<file path="src/rtl/io_bus_arbiter_if.sv">
// Bus bundle between the two requesting masters, the arbiter and the I/O decoder.
// The master modport is the arbiter's view; slave is the masters/peripheral side.
interface io_bus_arbiter_if #(
   parameter int unsigned AW = 16,
   parameter int unsigned DW = 16
);
   logic          m0_req;
   logic          m0_we;
   logic [AW-1:0] m0_addr;
   logic [DW-1:0] m0_wdata;
   logic          m0_ack;
   logic          m0_err;
   logic [DW-1:0] m0_rdata;

   logic          m1_req;
   logic          m1_we;
   logic [AW-1:0] m1_addr;
   logic [DW-1:0] m1_wdata;
   logic          m1_ack;
   logic          m1_err;
   logic [DW-1:0] m1_rdata;

   logic          io_rd;
   logic          io_wr;
   logic [AW-1:0] io_addr;
   logic [DW-1:0] io_dout;
   logic [DW-1:0] io_din;
   logic          io_ready;
   logic          busy;

   modport master (
      input  m0_req, m0_we, m0_addr, m0_wdata,
      input  m1_req, m1_we, m1_addr, m1_wdata,
      input  io_din, io_ready,
      output m0_ack, m0_err, m0_rdata,
      output m1_ack, m1_err, m1_rdata,
      output io_rd, io_wr, io_addr, io_dout, busy
   );

   modport slave (
      output m0_req, m0_we, m0_addr, m0_wdata,
      output m1_req, m1_we, m1_addr, m1_wdata,
      output io_din, io_ready,
      input  m0_ack, m0_err, m0_rdata,
      input  m1_ack, m1_err, m1_rdata,
      input  io_rd, io_wr, io_addr, io_dout, busy
   );
endinterface

</file>
<file path="src/rtl/io_bus_arbiter.sv">
// Two-master round-robin arbiter for the I/O bus, one transaction at a time,
// with io_ready wait states and a timeout abort that reports an error.
module io_bus_arbiter #(
   parameter int unsigned AW      = 16,
   parameter int unsigned DW      = 16,
   parameter int unsigned TIMEOUT = 15,
   parameter int unsigned CW      = 4
) (
   input logic          clk,
   input logic          reset,
   io_bus_arbiter_if.master bus
);

   typedef enum logic [1:0] {StIdle, StAccess, StDone} state_e;

   state_e        state_q, state_d;
   logic          gnt_q, gnt_d;
   logic          last_q, last_d;
   logic [CW-1:0] cnt_q, cnt_d;
   logic          rd_q, rd_d;
   logic          wr_q, wr_d;
   logic [AW-1:0] addr_q, addr_d;
   logic [DW-1:0] dout_q, dout_d;
   logic [1:0]    ack_q, ack_d;
   logic [1:0]    err_q, err_d;
   logic [DW-1:0] rdata0_q, rdata0_d;
   logic [DW-1:0] rdata1_q, rdata1_d;
   logic          pick;

   always_comb begin
      state_d  = state_q;
      gnt_d    = gnt_q;
      last_d   = last_q;
      cnt_d    = cnt_q;
      rd_d     = rd_q;
      wr_d     = wr_q;
      addr_d   = addr_q;
      dout_d   = dout_q;
      ack_d    = '0;
      err_d    = '0;
      rdata0_d = rdata0_q;
      rdata1_d = rdata1_q;
      pick     = 1'b0;

      unique case (state_q)
         StIdle: begin
            if (bus.m0_req || bus.m1_req) begin
               // On a tie the master that did not win last time goes next.
               pick    = (bus.m0_req && bus.m1_req) ? ~last_q : bus.m1_req;
               gnt_d   = pick;
               last_d  = pick;
               cnt_d   = '0;
               state_d = StAccess;
               if (pick) begin
                  addr_d = bus.m1_addr;
                  dout_d = bus.m1_wdata;
                  rd_d   = ~bus.m1_we;
                  wr_d   = bus.m1_we;
               end else begin
                  addr_d = bus.m0_addr;
                  dout_d = bus.m0_wdata;
                  rd_d   = ~bus.m0_we;
                  wr_d   = bus.m0_we;
               end
            end
         end
         StAccess: begin
            if (bus.io_ready) begin
               rd_d = 1'b0;
               wr_d = 1'b0;
               if (rd_q) begin
                  if (gnt_q) rdata1_d = bus.io_din;
                  else       rdata0_d = bus.io_din;
               end
               ack_d[gnt_q] = 1'b1;
               state_d      = StDone;
            end else if (cnt_q == CW'(TIMEOUT - 1)) begin
               rd_d         = 1'b0;
               wr_d         = 1'b0;
               ack_d[gnt_q] = 1'b1;
               err_d[gnt_q] = 1'b1;
               state_d      = StDone;
            end else begin
               cnt_d = cnt_q + CW'(1);
            end
         end
         StDone: begin
            state_d = StIdle;
         end
         default: begin
            state_d = StIdle;
         end
      endcase
   end

   always_ff @(posedge clk) begin
      if (reset) begin
         state_q  <= StIdle;
         gnt_q    <= 1'b0;
         last_q   <= 1'b1;
         cnt_q    <= '0;
         rd_q     <= 1'b0;
         wr_q     <= 1'b0;
         addr_q   <= '0;
         dout_q   <= '0;
         ack_q    <= '0;
         err_q    <= '0;
         rdata0_q <= '0;
         rdata1_q <= '0;
      end else begin
         state_q  <= state_d;
         gnt_q    <= gnt_d;
         last_q   <= last_d;
         cnt_q    <= cnt_d;
         rd_q     <= rd_d;
         wr_q     <= wr_d;
         addr_q   <= addr_d;
         dout_q   <= dout_d;
         ack_q    <= ack_d;
         err_q    <= err_d;
         rdata0_q <= rdata0_d;
         rdata1_q <= rdata1_d;
      end
   end

   assign bus.m0_ack   = ack_q[0];
   assign bus.m0_err   = err_q[0];
   assign bus.m0_rdata = rdata0_q;
   assign bus.m1_ack   = ack_q[1];
   assign bus.m1_err   = err_q[1];
   assign bus.m1_rdata = rdata1_q;
   assign bus.io_rd    = rd_q;
   assign bus.io_wr    = wr_q;
   assign bus.io_addr  = addr_q;
   assign bus.io_dout  = dout_q;
   assign bus.busy     = (state_q != StIdle);

endmodule

</file>
<file path="src/flat_wrapper.sv">
// flat-port wrapper written by rule: the top's interface ports become plain ports
module io_bus_arbiter_flat 
#(
   parameter int unsigned AW      = 16,
   parameter int unsigned DW      = 16,
   parameter int unsigned TIMEOUT = 15,
   parameter int unsigned CW      = 4
)
  (clk, reset, bus_m0_req, bus_m0_we, bus_m0_addr, bus_m0_wdata, bus_m1_req, bus_m1_we, bus_m1_addr, bus_m1_wdata, bus_io_din, bus_io_ready, bus_m0_ack, bus_m0_err, bus_m0_rdata, bus_m1_ack, bus_m1_err, bus_m1_rdata, bus_io_rd, bus_io_wr, bus_io_addr, bus_io_dout, bus_busy);
  io_bus_arbiter_if #(.AW(AW), .DW(DW)) bus_i ();
  input logic clk;
  input logic reset;
  input wire logic [$bits(bus_i.m0_req)-1:0] bus_m0_req;
  input wire logic [$bits(bus_i.m0_we)-1:0] bus_m0_we;
  input wire logic [$bits(bus_i.m0_addr)-1:0] bus_m0_addr;
  input wire logic [$bits(bus_i.m0_wdata)-1:0] bus_m0_wdata;
  input wire logic [$bits(bus_i.m1_req)-1:0] bus_m1_req;
  input wire logic [$bits(bus_i.m1_we)-1:0] bus_m1_we;
  input wire logic [$bits(bus_i.m1_addr)-1:0] bus_m1_addr;
  input wire logic [$bits(bus_i.m1_wdata)-1:0] bus_m1_wdata;
  input wire logic [$bits(bus_i.io_din)-1:0] bus_io_din;
  input wire logic [$bits(bus_i.io_ready)-1:0] bus_io_ready;
  output wire logic [$bits(bus_i.m0_ack)-1:0] bus_m0_ack;
  output wire logic [$bits(bus_i.m0_err)-1:0] bus_m0_err;
  output wire logic [$bits(bus_i.m0_rdata)-1:0] bus_m0_rdata;
  output wire logic [$bits(bus_i.m1_ack)-1:0] bus_m1_ack;
  output wire logic [$bits(bus_i.m1_err)-1:0] bus_m1_err;
  output wire logic [$bits(bus_i.m1_rdata)-1:0] bus_m1_rdata;
  output wire logic [$bits(bus_i.io_rd)-1:0] bus_io_rd;
  output wire logic [$bits(bus_i.io_wr)-1:0] bus_io_wr;
  output wire logic [$bits(bus_i.io_addr)-1:0] bus_io_addr;
  output wire logic [$bits(bus_i.io_dout)-1:0] bus_io_dout;
  output wire logic [$bits(bus_i.busy)-1:0] bus_busy;
  assign bus_i.m0_req = bus_m0_req;
  assign bus_i.m0_we = bus_m0_we;
  assign bus_i.m0_addr = bus_m0_addr;
  assign bus_i.m0_wdata = bus_m0_wdata;
  assign bus_i.m1_req = bus_m1_req;
  assign bus_i.m1_we = bus_m1_we;
  assign bus_i.m1_addr = bus_m1_addr;
  assign bus_i.m1_wdata = bus_m1_wdata;
  assign bus_i.io_din = bus_io_din;
  assign bus_i.io_ready = bus_io_ready;
  assign bus_m0_ack = bus_i.m0_ack;
  assign bus_m0_err = bus_i.m0_err;
  assign bus_m0_rdata = bus_i.m0_rdata;
  assign bus_m1_ack = bus_i.m1_ack;
  assign bus_m1_err = bus_i.m1_err;
  assign bus_m1_rdata = bus_i.m1_rdata;
  assign bus_io_rd = bus_i.io_rd;
  assign bus_io_wr = bus_i.io_wr;
  assign bus_io_addr = bus_i.io_addr;
  assign bus_io_dout = bus_i.io_dout;
  assign bus_busy = bus_i.busy;
  io_bus_arbiter #(.AW(AW), .DW(DW), .TIMEOUT(TIMEOUT), .CW(CW)) u_core (.clk(clk), .reset(reset), .bus(bus_i));
endmodule
</file>
<file path="config.mk">
export PLATFORM = asap7
export DESIGN_NAME = io_bus_arbiter_flat
export DESIGN_NICKNAME = d
export VERILOG_FILES = /design/src/rtl/io_bus_arbiter_if.sv /design/src/rtl/io_bus_arbiter.sv /design/src/flat_wrapper.sv
export SDC_FILE = /design/constraint.sdc
export NUM_CORES = 1
export LEC_CHECK = 0
export BUFFER_PORTS_ARGS = -buffer_cell BUFx2_ASAP7_75t_R
export CORE_ASPECT_RATIO = 1.1
export CORE_MARGIN = 3
export CORE_UTILIZATION = 50
export CORNER = BC
export CTS_CLUSTER_SIZE = 20
export DETAILED_ROUTE_END_ITERATION = 10
export GPL_ROUTABILITY_DRIVEN = 0
export PLACE_DENSITY = 0.8
export SYNTH_ARGS = -nofsm -noshare
export SYNTH_HDL_FRONTEND = slang
export SYNTH_SLANG_ARGS = --single-unit
</file>
<file path="constraint.sdc">
# times in ps, capacitances in fF
create_clock -name clk -period 200 [get_ports clk]
set_clock_uncertainty 10 [all_clocks]
set_input_delay 20 -clock clk [delete_from_list [all_inputs] [get_ports clk]]
set_output_delay 20 -clock clk [all_outputs]
set_load 1 [all_outputs]
</file>
<file path="asap7_excerpts/config.mk">
# Excerpt of asap7/config.mk
# A value set with ?= is a default, which the design's own settings replace.
export DONT_USE_CELLS          = *x1p*_ASAP7* *xp*_ASAP7*
export DONT_USE_CELLS          += SDF* ICG*
export PLACE_DENSITY ?= 0.60
export MIN_ROUTING_LAYER       ?= M2
export MIN_CLK_ROUTING_LAYER   ?= M4
export MAX_ROUTING_LAYER       ?= M7
</file>
<file path="asap7_excerpts/tech.lef">
# Excerpt of asap7/lef/asap7_tech_1x_201209.lef
LAYER M1
  TYPE ROUTING ;
  DIRECTION VERTICAL ;
  PITCH 0.036 ;
  WIDTH 0.018 ;
END M1
LAYER M2
  TYPE ROUTING ;
  DIRECTION HORIZONTAL ;
  WIDTH 0.018 ;
  PITCH 0.045 0.036 ;
END M2
LAYER M3
  TYPE ROUTING ;
  DIRECTION VERTICAL ;
  PITCH 0.036 ;
  WIDTH 0.018 ;
END M3
LAYER M4
  TYPE ROUTING ;
  DIRECTION HORIZONTAL ;
  PITCH 0.048 ;
  WIDTH 0.024 ;
END M4
LAYER M5
  TYPE ROUTING ;
  DIRECTION VERTICAL ;
  PITCH 0.048 ;
  WIDTH 0.024 ;
END M5
LAYER M6
  TYPE ROUTING ;
  DIRECTION HORIZONTAL ;
  PITCH 0.064 ;
  WIDTH 0.032 ;
END M6
LAYER M7
  TYPE ROUTING ;
  DIRECTION VERTICAL ;
  PITCH 0.064 ;
  WIDTH 0.032 ;
  TYPE ROUTING ;
  DIRECTION VERTICAL ;
END M7
# Excerpt of asap7/lef/asap7sc7p5t_28_R_1x_220121a.lef
SITE asap7sc7p5t
  CLASS CORE ;
  SIZE 0.054 BY 0.270 ;
END asap7sc7p5t
</file>
<file path="asap7_excerpts/setRC.tcl">
# Excerpt of asap7/setRC.tcl
# Resistance in kohm and capacitance in fF, per um of wire. Final timing uses extracted values instead.
set_layer_rc -layer M2 -resistance 4.62311E-02 -capacitance 1.84542E-01
set_layer_rc -layer M3 -resistance 3.63251E-02 -capacitance 1.53955E-01
set_layer_rc -layer M4 -resistance 2.03083E-02 -capacitance 1.89434E-01
set_layer_rc -layer M5 -resistance 1.93005E-02 -capacitance 1.71593E-01
set_layer_rc -layer M6 -resistance 1.18619E-02 -capacitance 1.76146E-01
set_layer_rc -layer M7 -resistance 1.25311E-02 -capacitance 1.47030E-01
set_wire_rc -signal -resistance 3.23151E-02 -capacitance 1.73323E-01
set_wire_rc -clock -resistance 5.13971E-02 -capacitance 1.44549E-01
</file>
<file path="asap7_excerpts/cells.lib">
/* Parts of the Liberty data used for synthesis and timing (excerpt, values as in the source). It
   holds, for a selection of cell families, the type with the most total area after synthesis of the
   first run. It also covers part of the worst setup path after layout of the first run. Delay
   tables are given for some arcs of that path, cut to the rows and columns near its slews and
   loads. All files have the units and conditions of the first. Other cells, attributes and tables
   are omitted. */
/* asap7/lib/NLDM/asap7sc7p5t_INVBUF_RVT_FF_nldm_220122.lib.gz */
library (asap7sc7p5t_INVBUF_RVT_FF_nldm_211120) {
  delay_model : table_lookup;
  capacitive_load_unit (1,ff);
  leakage_power_unit : "1pW";
  time_unit : "1ps";
  voltage_unit : "1V";
  nom_temperature : 0;
  nom_voltage : 0.77;
  operating_conditions (PVT_0P77V_0C) {
    process : 1;
    temperature : 0;
    voltage : 0.77;
  }
  lu_table_template (delay_template_7x7_x1) {
    variable_1 : input_net_transition;
    variable_2 : total_output_net_capacitance;
  }
  cell (BUFx6f_ASAP7_75t_R) {
    area : 0.1458;
    pin (Y) {
      direction : output;
      function : "A";
      timing () {
        related_pin : "A";
        timing_sense : positive_unate;
        timing_type : combinational;
        cell_fall (delay_template_7x7_x1) {
          index_1 ("10, 20");
          index_2 ("23.04, 46.08, 92.16");
          values ( \
            "22.5971, 31.841, 50.0699", \
            "25.6444, 34.9128, 53.1437" \
          );
        }
      }
    }
    pin (A) {
      direction : input;
      capacitance : 1.33316;
    }
  }
  cell (INVx1_ASAP7_75t_R) {
    area : 0.04374;
    leakage_power () {
      value : 32.6162;
    }
    pin (Y) {
      direction : output;
      function : "!A";
    }
    pin (A) {
      direction : input;
      capacitance : 0.683716;
    }
  }
  cell (INVx4_ASAP7_75t_R) {
    area : 0.08748;
    pin (Y) {
      direction : output;
      function : "!A";
      timing () {
        related_pin : "A";
        timing_sense : negative_unate;
        timing_type : combinational;
        cell_fall (delay_template_7x7_x1) {
          index_1 ("40, 80, 160");
          index_2 ("2.88, 5.76, 11.52");
          values ( \
            "8.92144, 12.7233, 18.5092", \
            "11.0377, 16.0549, 23.7121", \
            "13.2269, 19.9638, 30.1492" \
          );
        }
      }
    }
    pin (A) {
      direction : input;
      capacitance : 2.5933;
    }
  }
}
/* asap7/lib/NLDM/asap7sc7p5t_OA_RVT_FF_nldm_211120.lib.gz */
library (asap7sc7p5t_OA_RVT_FF_nldm_211120) {
  cell (OA211x2_ASAP7_75t_R) {
    area : 0.11664;
    leakage_power () {
      value : 109.87;
    }
    pin (Y) {
      direction : output;
      function : "(A1 * B * C) + (A2 * B * C)";
    }
    pin (A1) {
      direction : input;
      capacitance : 0.541166;
    }
    pin (A2) {
      direction : input;
      capacitance : 0.570419;
    }
    pin (B) {
      direction : input;
      capacitance : 0.437017;
    }
    pin (C) {
      direction : input;
      capacitance : 0.447261;
    }
  }
}
/* asap7/lib/NLDM/asap7sc7p5t_SIMPLE_RVT_FF_nldm_211120.lib.gz */
library (asap7sc7p5t_SIMPLE_RVT_FF_nldm_250407) {
  lu_table_template (delay_template_7x7) {
    variable_1 : input_net_transition;
    variable_2 : total_output_net_capacitance;
  }
  cell (NAND2x1_ASAP7_75t_R) {
    area : 0.08748;
    pin (Y) {
      direction : output;
      function : "(!A) + (!B)";
      timing () {
        related_pin : "B";
        timing_sense : negative_unate;
        timing_type : combinational;
        cell_rise (delay_template_7x7) {
          index_1 ("40, 80");
          index_2 ("0.72, 1.44");
          values ( \
            "13.3297, 16.99", \
            "18.2496, 23.0692" \
          );
        }
      }
    }
    pin (A) {
      direction : input;
      capacitance : 1.07898;
    }
    pin (B) {
      direction : input;
      capacitance : 1.08055;
    }
  }
}
/* asap7/lib/NLDM/asap7sc7p5t_SEQ_RVT_FF_nldm_220123.lib */
library (asap7sc7p5t_SEQ_RVT_FF_nldm_220123) {
  lu_table_template (delay_template_7x7) {
    variable_1 : input_net_transition;
    variable_2 : total_output_net_capacitance;
  }
  cell (DFFHQNx1_ASAP7_75t_R) {
    area : 0.2916;
    leakage_power () {
      value : 150.698;
    }
    pin (QN) {
      direction : output;
      function : "IQN";
      timing () {
        related_pin : "CLK";
        timing_sense : non_unate;
        timing_type : rising_edge;
        cell_rise (delay_template_7x7) {
          index_1 ("10, 20");
          index_2 ("5.76, 11.52, 23.04");
          values ( \
            "53.2093, 69.1807, 99.5755", \
            "55.7888, 71.7458, 102.15" \
          );
        }
      }
    }
    pin (CLK) {
      direction : input;
      capacitance : 0.52201;
    }
    pin (D) {
      direction : input;
      capacitance : 0.62135;
    }
    ff (IQN,IQNN) {
      clocked_on : "CLK";
      next_state : "!D";
    }
  }
}
</file>
==> Word level (Yosys, flattened, before mapping) <==
Index checks and enable logic that the tools add are counted.
{ "word_totals": {"regBits": 78, "input_bits": 87, "output_inout_bits": 71, "word_cells": 63} }
{ "op_classes": {"addsub": 1, "order_cmp": 2, "n_eq_ne": 6, "n_mux": 23, "n_bitwise": 5, "n_reduce_logical": 14} }
{ "op_table": {"columns": ["cell", "n"], "rows": [
  ["16-bit two-way mux", 2],
  ["4-bit two-way mux", 3],
  ["4-bit AND reduction", 3],
  ["2-bit two-way mux", 5],
  ["1-bit two-way mux", 8],
  ["4-bit case mux with 2 select lines", 1],
  ["1-bit NOT", 5],
  ["4-bit by 1-bit adder with 4-bit output (second input constant)", 1],
  ["4-bit equality test (second input constant)", 1],
  ["2-bit inequality test (second input constant)", 2],
  ["1-bit case mux with 2 select lines", 2],
  ["2-bit case mux with 2 select lines", 1],
  ["2-bit AND reduction", 2],
  ["2-bit nonzero test", 2],
  ["3-bit by 2-bit inequality test with 1-bit output (second input constant)", 1],
  ["3-bit AND reduction", 1],
  ["3-bit OR reduction", 1],
  ["2-bit by 1-bit equality test with 1-bit output (second input constant)", 1],
  ["1-bit logical AND", 2],
  ["2-bit zero test", 1],
  ["1-bit by 2-bit < comparator with 1-bit output (second input constant)", 1],
  ["2-bit by 1-bit inequality test with 1-bit output (second input constant)", 1],
  ["2-bit OR reduction", 1],
  ["1-bit demux with 1-bit select", 1],
  ["2 further kinds", 2]
]} }

==> Depth between registers and ports, before layout <==
Gate-level depths: netlist of the first run.
{ "depth": {"ltp_word": 6, "mapped_depth": 7, "depth_no_buf": 4} }

==> Least setup slack after synthesis of the first run <==
OpenSTA, ideal clock, no wires.
{ "synth_path": {"path_type": "reg-to-reg", "startpoint": "register u_core.gnt_q", "endpoint": "register u_core.rdata0_q[10] (netlist: u_core.bus.m0_rdata[10])", "setup_ps": 15.2, "t_arrival_ps": 148.6, "required_time_ps": 174.8, "slack_ps": 26.2, "stages_incl_launch_ff": 7, "n_path_buf": 2, "path_cell_list": "DFFHQNx1 > INVx1 > OR5x1 > BUFx6f > BUFx12f > NAND2x1 > OA211x2"} }
{ "synth_between": {"elab_chain_len": 2} }
{ "synth_lines": {"columns": ["element", "line", "rtl"], "rows": [
  ["from (decl)", "io_bus_arbiter.sv:17", "logic gnt_q, gnt_d;"],
  ["from (signal assigned)", "io_bus_arbiter.sv:112", "gnt_q <= gnt_d;"],
  ["1-bit NOT (no source line)", null, null],
  ["4-bit AND reduction (no source line)", null, null],
  ["to (signal assigned)", "io_bus_arbiter.sv:121", "rdata0_q <= rdata0_d;"],
  ["to (decl)", "io_bus_arbiter.sv:26", "logic [DW-1:0] rdata0_q, rdata0_d;"]
]} }
Every way passes these cells.
A chain may end at the register's enable or synchronous reset.

==> Final worst setup path of the first run <==
{ "layout_path": {"startpoint": "register u_core.state_q[1]", "endpoint": "register u_core.rdata1_q[10] (netlist: u_core.bus.m1_rdata[10])"} }
{ "layout_between": {"elab_chain_len": 2} }
{ "layout_lines": {"columns": ["element", "line", "rtl"], "rows": [
  ["from (decl)", "io_bus_arbiter.sv:16", "state_e state_q, state_d;"],
  ["from (signal assigned)", "io_bus_arbiter.sv:98", "state_q <= StIdle;"],
  ["from (signal assigned)", "io_bus_arbiter.sv:111", "state_q <= state_d;"],
  ["2-bit by 1-bit equality test with 1-bit output", "io_bus_arbiter.sv:45", "unique case (state_q)"],
  ["4-bit AND reduction (no source line)", null, null],
  ["to (signal assigned)", "io_bus_arbiter.sv:122", "rdata1_q <= rdata1_d;"],
  ["to (decl)", "io_bus_arbiter.sv:27", "logic [DW-1:0] rdata1_q, rdata1_d;"]
]} }
Every way passes these cells.

==> Use of the excerpt's cells after synthesis of the first run <==
{ "synth_cells_by_type": {"columns": ["cell", "n", "total_area_um2"], "rows": [
  ["DFFHQNx1", 78, 22.745],
  ["OA211x2", 67, 7.815],
  ["INVx1", 80, 3.499],
  ["NAND2x1", 34, 2.974],
  ["BUFx6f", 5, 0.729],
  ["INVx4", 1, 0.087],
  ["other types (25)", 180, 17.933],
  ["all cells", 445, 55.783]
]} }

==> Cell delays on the worst setup path of the routed design of the first run <==
Extracted parasitics: loads include the wires, and delays are computed at the effective capacitance, not at the whole load.
{ "layout_launch": {"path_type": "reg-to-reg", "launch_clock_arrival_ps": 46.6} }
{ "layout_arcs": {"columns": ["cell", "pins", "edges", "input_wire_delay_ps", "input_transition_ps", "fanout", "load_cap_fF", "cell_delay_ps", "out_arrival_ps"], "rows": [
  ["DFFHQNx1", "CLK -> QN", "rise -> rise", 0.0, 17.7, 6, 6.18, 56.0, 102.6],
  ["INVx4", "A -> Y", "rise -> fall", 0.9, 45.5, 4, 2.78, 9.0, 112.5],
  ["OR5x1", "B -> Y", "fall -> fall", 0.1, 12.0, 1, 1.36, 31.8, 144.4],
  ["BUFx6f", "A -> Y", "fall -> fall", 0.1, 15.2, 32, 30.88, 20.0, 164.4],
  ["NAND2x1", "B -> Y", "fall -> rise", 13.9, 52.9, 1, 0.67, 14.6, 192.9],
  ["OA211x2", "B -> Y", "rise -> rise", 0.1, 15.8, 1, 1.36, 22.0, 215.0]
]} }
{ "layout_capture": {"t_arrival_ps": 215.2, "required_time_ps": 228.5, "slack_ps": 13.3} }

==> results of run 1 <==
## cells by family (layout without fill, tap and decap cells)
kind of cell	count (synthesis)	count (layout)
AO/OA/AOI/OAI	181	181
buffers and inverters	121	345
flip-flops	78	78
AND/OR/NAND/NOR	65	65
## registers in the layout, summed over array words and instances, names as in the netlist
signal and cells:
u_core.cnt_q 4, u_core.bus.m1_rdata 16, u_core.bus.io_wr 1, u_core.err_q 2
u_core.bus.io_dout 16, u_core.ack_q 2, u_core.bus.m0_rdata 16, u_core.state_q 2
u_core.last_q 1, u_core.bus.io_addr 16, u_core.gnt_q 1, u_core.bus.io_rd 1
## routing by layer
layer	part of all wire (%)	wire length, um
M2	32	535
M3	39	637
M4	22	367
M5	6.8	112
M6	0	0
M7	0	0
## power groups by stage
stage	clock, mW	combinational, mW	sequential (mW)
after floorplan	0	0.234	0.676
after global placement	0	0.321	0.680
after detailed placement	0	0.323	0.680
after CTS	0.344	0.356	0.659
after global routing	0.360	0.375	0.660
final	0.341	0.359	0.659
## per-stage QoR
stage	cell area (um^2)	std cells	hold slack, ps	setup WS, ps	total power [mW]
after floorplan	55.78	445	14.14	26.20	0.9100
after global placement	67.00	656	26.80	23.83	1.000
after detailed placement	67.00	656	26.92	22.09	1.003
after CTS	73.57	742	0.03657	17.84	1.359
after global routing	74.08	749	0.1295	11.98	1.396
final	74.08	749	2.410	13.31	1.358
## worst max-delay path by stage
stage,endpoint,slack [ps],cells past startpoint
after floorplan,u_core.bus.m0_rdata[10],26,6
after global placement,u_core.bus.io_dout[3],24,4
after detailed placement,u_core.bus.m1_rdata[11],22,5
after CTS,bus_busy,18,3
after global routing,bus_busy,12,3
final,u_core.bus.m1_rdata[10],13,5
## critical path, cell delays in order, from the launching register on
cell and delay [ps]:
DFFHQNx1 56, INVx4 9, OR5x1 32, BUFx6f 20, NAND2x1 15, OA211x2 22
## synthesized netlist by cell type (all sizes together)
master	number	share of area [%]
OR2	2	0.31
AO221	2	0.52
AND3	4	0.63
DFFHQN	78	41
AO21	35	5.5
AOI211	3	0.94
BUF	39	7.1
AND5	2	0.42
INV	82	6.5
AO31	1	0.42
AOI21	1	0.21
NAND2	34	5.3
NOR2	3	0.47
OR3	8	1.3
AND2	5	0.78
AND4	1	0.18
NAND3	1	0.29
OAI22	1	0.26
OA211	67	14
OA21	67	12
OR4	2	0.39
AO32	1	0.21
OR5	3	0.63
OAI21	3	0.63
## cell type report
| class | count | area [um^2] | share of cell area [%] |
|---|---|---|---|
| clock buffer | 14 | 1.327 | 1.791 |
| clock inverter | 1 | 0.07290 | 0.09841 |
| inverter | 82 | 3.645 | 4.920 |
| multi-input combinational | 246 | 25.46 | 34.36 |
| sequential | 78 | 22.74 | 30.70 |
| tap | 80 | 2.333 | 3.149 |
| timing repair buffer | 248 | 18.50 | 24.98 |
==> results.json, run 1 <==
{
  "powerDensity_nw_per_um2": 18340,
  "synthesis.nets": 532,
  "first_pass_iters": 4,
  "io_pins": 158,
  "hp-start": "bus_m0_wdata[5]",
  "yosysUniqueCellTypes": 31,
  "area_growth_pct": 32.80,
  "critPathLaunchType": "register",
  "hold_viol": 0,
  "drc": 0,
  "utilization_pct": 68.29,
  "synth_comb_area_leader": "compound AO/OA/AOI/OAI gates",
  "cts_tree": "done",
  "p_seq_share_pct": 48.5,
  "ys_warn_count": 1,
  "vias_per_cell": 6.555,
  "cts_setup_buffers": 0,
  "cp.required_ps": 229,
  "n_antenna_cell": 0,
  "synth-compound-area-share_pct": 34.95,
  "grt_util_m2_pct": 12.61,
  "num-fill-cells": 556,
  "dr_total_vias": 4910,
  "core_um2": 108.5,
  "finalMaxSlewViolations": 0,
  "worstHoldPathCells": 4,
  "combPwrFrac_pct": 26.4,
  "holdBufCountCts": 71,
  "gr-usage-m3_pct": 11.39,
  "nets": 752,
  "synth-xor-area-share_pct": 0,
  "die_w_um": 16.07,
  "sw_frac_of_total_pct": 27.00,
  "reg2reg_slack_ps": 13,
  "crit_fanout": 32,
  "p_switching_mw": 0.3668,
  "slew_headroom_pct": 77.70,
  "min_to": "u_core.bus.io_dout[5]",
  "cp-startpoint": "u_core.state_q[1]",
  "routed_wl_um": 1653,
  "clkPwrFrac_pct": 25.1,
  "synth_seq_area_share_pct": 40.77,
  "worst_r2r_endpoint": "u_core.bus.m1_rdata[10]",
  "overflow": 0,
  "period_minus_slack_ps": 186.7,
  "clock-sinks": 78,
  "grt_pass1_wl_um": 2428,
  "grt_pass1_vias": 4592,
  "synthAdderAreaFrac_pct": 0,
  "start_util_pct": 51.42,
  "max_cap_viol_count": 0,
  "rsz0062_at_grt": "no",
  "r2r_cells": 5,
  "wl_per_cell_um": 2.207,
  "fp-row-count": 40,
  "clock.fmax_mhz": 5356,
  "gr-usage-m4_pct": 7.599,
  "final_antenna_net_count": 0,
  "busiest_layer": "M2",
  "p_int_mw": 0.9917,
  "root_buffer": "BUFx4",
  "clk_latency_ps": 47,
  "final_common_cell": "BUFx2",
  "setup_viol": 0,
  "die_h_um": 17.08,
  "p_leak_nw": 44.73,
  "drive_above_1_share_pct": 60.99,
  "arrival_ps": 215,
  "synthCells": 445,
  "outcome": "finished clean",
  "critical_path_class": "register to register",
  "rr_startpoint": "u_core.state_q[1]",
  "dieArea_um2": 274.4,
  "drt-initial-drc-count": 198,
  "cts_buffer_depth": 2,
  "synthesis.area_um2": 55.78,
  "port_buffers": 157,
  "ys_ff_latch": 78,
  "dp_hpwl_um": 1219,
  "worstHoldPathType": "input port to register",
  "grt_usage_pct": 6.961,
  "peakVddDrop_mv": 8.345,
  "cts_resized": 0,
  "synth-simple-area-share_pct": 10.69,
  "numCtsBuffers": 9,
  "syn_avg_cell_area_um2": 0.1254,
  "grt_max_degree": 68,
  "crit_path_end_kind": "register",
  "final_cell_mix": "239 x BUFx2, 80 x INVx1, 78 x DFFHQNx1, 67 x OA211x2, 67 x OA21x2",
  "clk_pin_slew_ps": 18,
  "worst_slew_pin_slew_ps": 71.36,
  "post-route-period-util_pct": 93.35,
  "setup_tns_ps": 0,
  "cts_max_level": 3
}
Power figures use the tool's default switching activity.
==> run 2, diff against run 1 <==
--- a/config.mk
+++ b/config.mk
@@ -14,6 +14,7 @@
 export DETAILED_ROUTE_END_ITERATION = 10
 export GPL_ROUTABILITY_DRIVEN = 0
 export PLACE_DENSITY = 0.8
+export REMOVE_ABC_BUFFERS = 1
 export SYNTH_ARGS = -nofsm -noshare
 export SYNTH_HDL_FRONTEND = slang
 export SYNTH_SLANG_ARGS = --single-unit
==> results.json, run 2 (synthesis gave the netlist of run 1 again) <==
{
  "core_um2": 108.5,
  "critical_path_class": "register to output port",
  "start_util_pct": 51.42,
  "powerDensity_nw_per_um2": 18610,
  "vias_per_cell": 6.622,
  "clock.fmax_mhz": 5406,
  "numCtsBuffers": 9,
  "final_antenna_net_count": 0,
  "area_growth_pct": 33.06,
  "period_minus_slack_ps": 185.0,
  "outcome": "finished clean",
  "port_buffers": 157,
  "overflow": 0,
  "drive_above_1_share_pct": 60.93,
  "clock-sinks": 78,
  "hold_viol": 0,
  "cts_buffer_depth": 2,
  "final_cell_mix": "234 x BUFx2, 80 x INVx1, 78 x DFFHQNx1, 67 x OA211x2, 67 x OA21x2",
  "clk_pin_slew_ps": 18,
  "peakVddDrop_mv": 7.485,
  "routed_wl_um": 1670,
  "final_common_cell": "BUFx2",
  "post-route-period-util_pct": 92.49,
  "power.total_mw": 1.382,
  "dr_total_vias": 4953,
  "drt-initial-drc-count": 136,
  "nets": 751,
  "crit_path_end_kind": "output port",
  "cts_max_level": 3,
  "gr-usage-m4_pct": 7.965,
  "dp.cells": 658,
  "arrival_ps": 155,
  "die_w_um": 16.07,
  "wl_per_cell_um": 2.233,
  "grt_usage_pct": 7.067,
  "grt_max_degree": 68,
  "slew_headroom_pct": 73.55,
  "finalMaxSlewViolations": 0,
  "gr-usage-m3_pct": 11.67,
  "busiest_layer": "M2",
  "rsz0062_at_grt": "no",
  "cts_tree": "done",
  "max_cap_viol_count": 0,
  "cp.required_ps": 170,
  "grt_util_m2_pct": 13.09,
  "drc": 0,
  "grt_pass1_vias": 4553,
  "root_buffer": "BUFx4",
  "cts_resized": 0,
  "io_pins": 158,
  "worstHoldPathType": "input port to register",
  "grt_pass1_wl_um": 2477,
  "die_h_um": 17.08,
  "clk_latency_ps": 46,
  "first_pass_iters": 4,
  "fp-row-count": 40,
  "worst_slew_pin_slew_ps": 84.65,
  "crit_fanout": 6,
  "dp_hpwl_um": 1236,
  "p_leak_nw": 44.94,
  "final_cells": 748,
  "dieArea_um2": 274.4,
  "n_antenna_cell": 0,
  "critPathLaunchType": "register",
  "setup_viol": 0
}
-- run 2: final timing paths --
check,slack [ps],depth (start not counted),end,startpoint
worst min-delay path,2,4,u_core.bus.io_addr[6],bus_m0_addr[6]
worst max register to register,17,5,u_core.bus.m0_rdata[0],u_core.gnt_q
worst max-delay path,15,4,bus_busy,u_core.state_q[0]
worst min register to register,30,1,u_core.ack_q[0],u_core.gnt_q
-- run 2: final cells by class --
class,count,area [um^2]
clock buffers,15,1.531
fillers,575,34.25
inverters,82,3.645
multi-input cells,246,25.46
flip-flops and latches,78,22.74
well taps,80,2.333
repair buffers,247,18.52
-- run 2: report_power, final --
group	total (mW)	internal, mW	switching, mW
logic	0.363	0.205	0.158
clock network	0.361	0.168	0.193
registers	0.658	0.641	0.0167
total	1.38	1.01	0.368
-- run 2: what timing repair did --
item	in CTS	in global routing
setup buffers	0	0
setup endpoints to repair	0	0
hold buffers	70	5
endpoints found under the hold margin	72	5
-- run 2: critical path: stages, from the launching register on --
cell      delay [ps]
DFFHQNx1          49
BUFx3             20
AND2x2            19
INVx1              6
BUFx2             14
-- run 2: through the flow --
step | instance area (um^2) | setup TNS, ps | util (%) | hold slack [ps] | setup WS [ps]
final | 74.23 | 0 | 68.43 | 1.887 | 15.01
after global routing | 74.23 | 0 | 68.43 | 0.05973 | 8.018
after CTS | 73.86 | 0 | 68.09 | 0.6288 | 13.75
after detailed placement | 67.23 | 0 | 61.98 | 26.81 | 19.09
after global placement | 67.23 | 0 | 61.98 | 26.46 | 20.82
after floorplan | 51.85 | -2339 | - | 5.036 | -59.21
-- run 2: layer usage --
| layer | routed length [um] | part of all wire, % |
|---|---|---|
| M2 | 563 | 34 |
| M3 | 643 | 39 |
| M4 | 377 | 23 |
| M5 | 86 | 5.1 |
| M6 | 0 | 0 |
| M7 | 0 | 0 |
==> run 3, diff against run 2 <==
--- a/config.mk
+++ b/config.mk
@@ -13,6 +13,7 @@
 export CTS_CLUSTER_SIZE = 20
 export DETAILED_ROUTE_END_ITERATION = 10
 export GPL_ROUTABILITY_DRIVEN = 0
+export MAX_ROUTING_LAYER = M5
 export PLACE_DENSITY = 0.8
 export REMOVE_ABC_BUFFERS = 1
 export SYNTH_ARGS = -nofsm -noshare
==> results.json, run 3 (synthesis gave the netlist of run 1 again) <==
{
  "powerDensity_nw_per_um2": 19170,
  "grt_util_m2_pct": 14.46,
  "nets": 751,
  "setup_viol": 0,
  "dpl_cell_area_um2": 67.26,
  "drive_above_1_share_pct": 60.99,
  "area_growth_pct": 33.46,
  "worst_r2r_endpoint": "u_core.bus.m1_rdata[9]",
  "dieArea_um2": 274.4,
  "final_cells": 749,
  "combPwrFrac_pct": 25.3,
  "slew_headroom_pct": 75.77,
  "root_buffer": "BUFx4",
  "outcome": "finished clean",
  "drc": 0,
  "p_int_mw": 1.050,
  "final_area_um2": 74.45,
  "cts_max_level": 3,
  "reg2reg_slack_ps": 15,
  "detailedPlace.worstSlack_ps": 18.42,
  "die_w_um": 16.07,
  "grt_max_degree": 36,
  "clk_latency_ps": 47,
  "drt-initial-drc-count": 148,
  "post-route-period-util_pct": 92.85,
  "n_antenna_cell": 0,
  "worst_path_max_delay_cell": "DFFHQNx1",
  "core_um2": 108.5,
  "worst_path_largest_cell_delay_ps": 49,
  "dp_hpwl_um": 1249,
  "seq_area_um2": 22.74,
  "finalMaxSlewViolations": 0,
  "io_pins": 158,
  "cts_setup_buffers": 0,
  "start_util_pct": 51.42,
  "p_leak_nw": 45.19,
  "rsz0062_at_grt": "no",
  "worstHoldPathCells": 4,
  "multi_input_area_um2": 25.46,
  "critPathLaunchType": "register",
  "num-fill-cells": 565,
  "crit_fanout": 6,
  "final_antenna_net_count": 0,
  "numCtsBuffers": 9,
  "r2r_cells": 5,
  "wl_per_cell_um": 2.252,
  "cts_tree": "done",
  "peakVddDrop_mv": 8.235,
  "fp-row-count": 40,
  "gr-usage-m4_pct": 7.473,
  "port_buffers": 157,
  "max_cap_viol_count": 0,
  "die_h_um": 17.08,
  "first_pass_iters": 4,
  "clock.fmax_mhz": 5385,
  "grt_pass1_wl_um": 2542,
  "worst_slew_pin_slew_ps": 77.54,
  "clkPwrFrac_pct": 28.6,
  "worstHoldPathType": "input port to register",
  "busiest_layer": "M2",
  "critical_path_class": "register to output port",
  "utilization_pct": 68.63,
  "cp.required_ps": 170,
  "routed_wl_um": 1687,
  "grt_usage_pct": 9.373,
  "grt_pass1_vias": 4622,
  "sw_frac_of_total_pct": 26.43,
  "crit_path_end_kind": "output port",
  "hold_ws_ps": 1.935,
  "dr_total_vias": 4898,
  "period_minus_slack_ps": 185.7,
  "critPathCapture": "bus_busy",
  "setup_ws_ps": 14.31,
  "clk_pin_slew_ps": 18,
  "gr-usage-m3_pct": 11.49,
  "vias_per_cell": 6.539,
  "p_switching_mw": 0.3772,
  "cp-startpoint": "u_core.state_q[0]",
  "rr_startpoint": "u_core.state_q[1]",
  "final_cell_mix": "233 x BUFx2, 80 x INVx1, 78 x DFFHQNx1, 67 x OA211x2, 67 x OA21x2",
  "power.total_mw": 1.427,
  "hp-start": "bus_m0_wdata[9]",
  "hold_viol": 0,
  "overflow": 0,
  "p_seq_share_pct": 46.1,
  "setup_tns_ps": 0,
  "dp.cells": 659,
  "crit_chain": "BUFx3 > AND2x2 > INVx1 > BUFx2",
  "arrival_ps": 156,
  "final_common_cell": "BUFx2",
  "cts_buffer_depth": 2,
  "clock-sinks": 78
}
==> run 3: worst min-delay path by stage <==
stage | to | slack (ps)
detailed placement | u_core.bus.io_rd | 27
floorplan | u_core.bus.io_rd | 5
finish | u_core.bus.io_dout[9] | 2
global placement | u_core.bus.io_rd | 27
global route | u_core.bus.io_dout[0] | -0.3
CTS | u_core.bus.io_rd | 0.01
==> run 3: timing repair <==
action	CTS	global route
hold buffers	69	5
hold endpoints to repair	72	5
resized for setup	0	0
==> run 3: critical path: cells and delay by family (launching register included) <==
kind	cells	cell delay [ps]
flip-flops	1	49
buffers and inverters	3	40
AND/OR/NAND/NOR	1	19
==> run 3: power by group through the flow <==
stage / registers (mW) / logic, mW / clock network, mW
finish: 0.658 / 0.362 / 0.408
global route: 0.659 / 0.380 / 0.429
CTS: 0.658 / 0.360 / 0.409
detailed placement: 0.679 / 0.328 / 0
global placement: 0.679 / 0.326 / 0
floorplan: 0.684 / 0.203 / 0
==> run 3: metal layers <==
metal / wire (um) / share of wire (%)
M2: 589 / 35
M3: 643 / 38
M4: 365 / 22
M5: 87 / 5.2
M6: 0 / 0
M7: 0 / 0
==> run 3: layout make-up <==
cell class              count  share of cell area, %
well taps                  80                  3.134
clock buffers              14                  2.213
flip-flops and latches     78                  30.55
inverters                  82                  4.896
clock inverters             2                 0.1958
multi-input cells         246                  34.20
repair buffers            247                  24.81
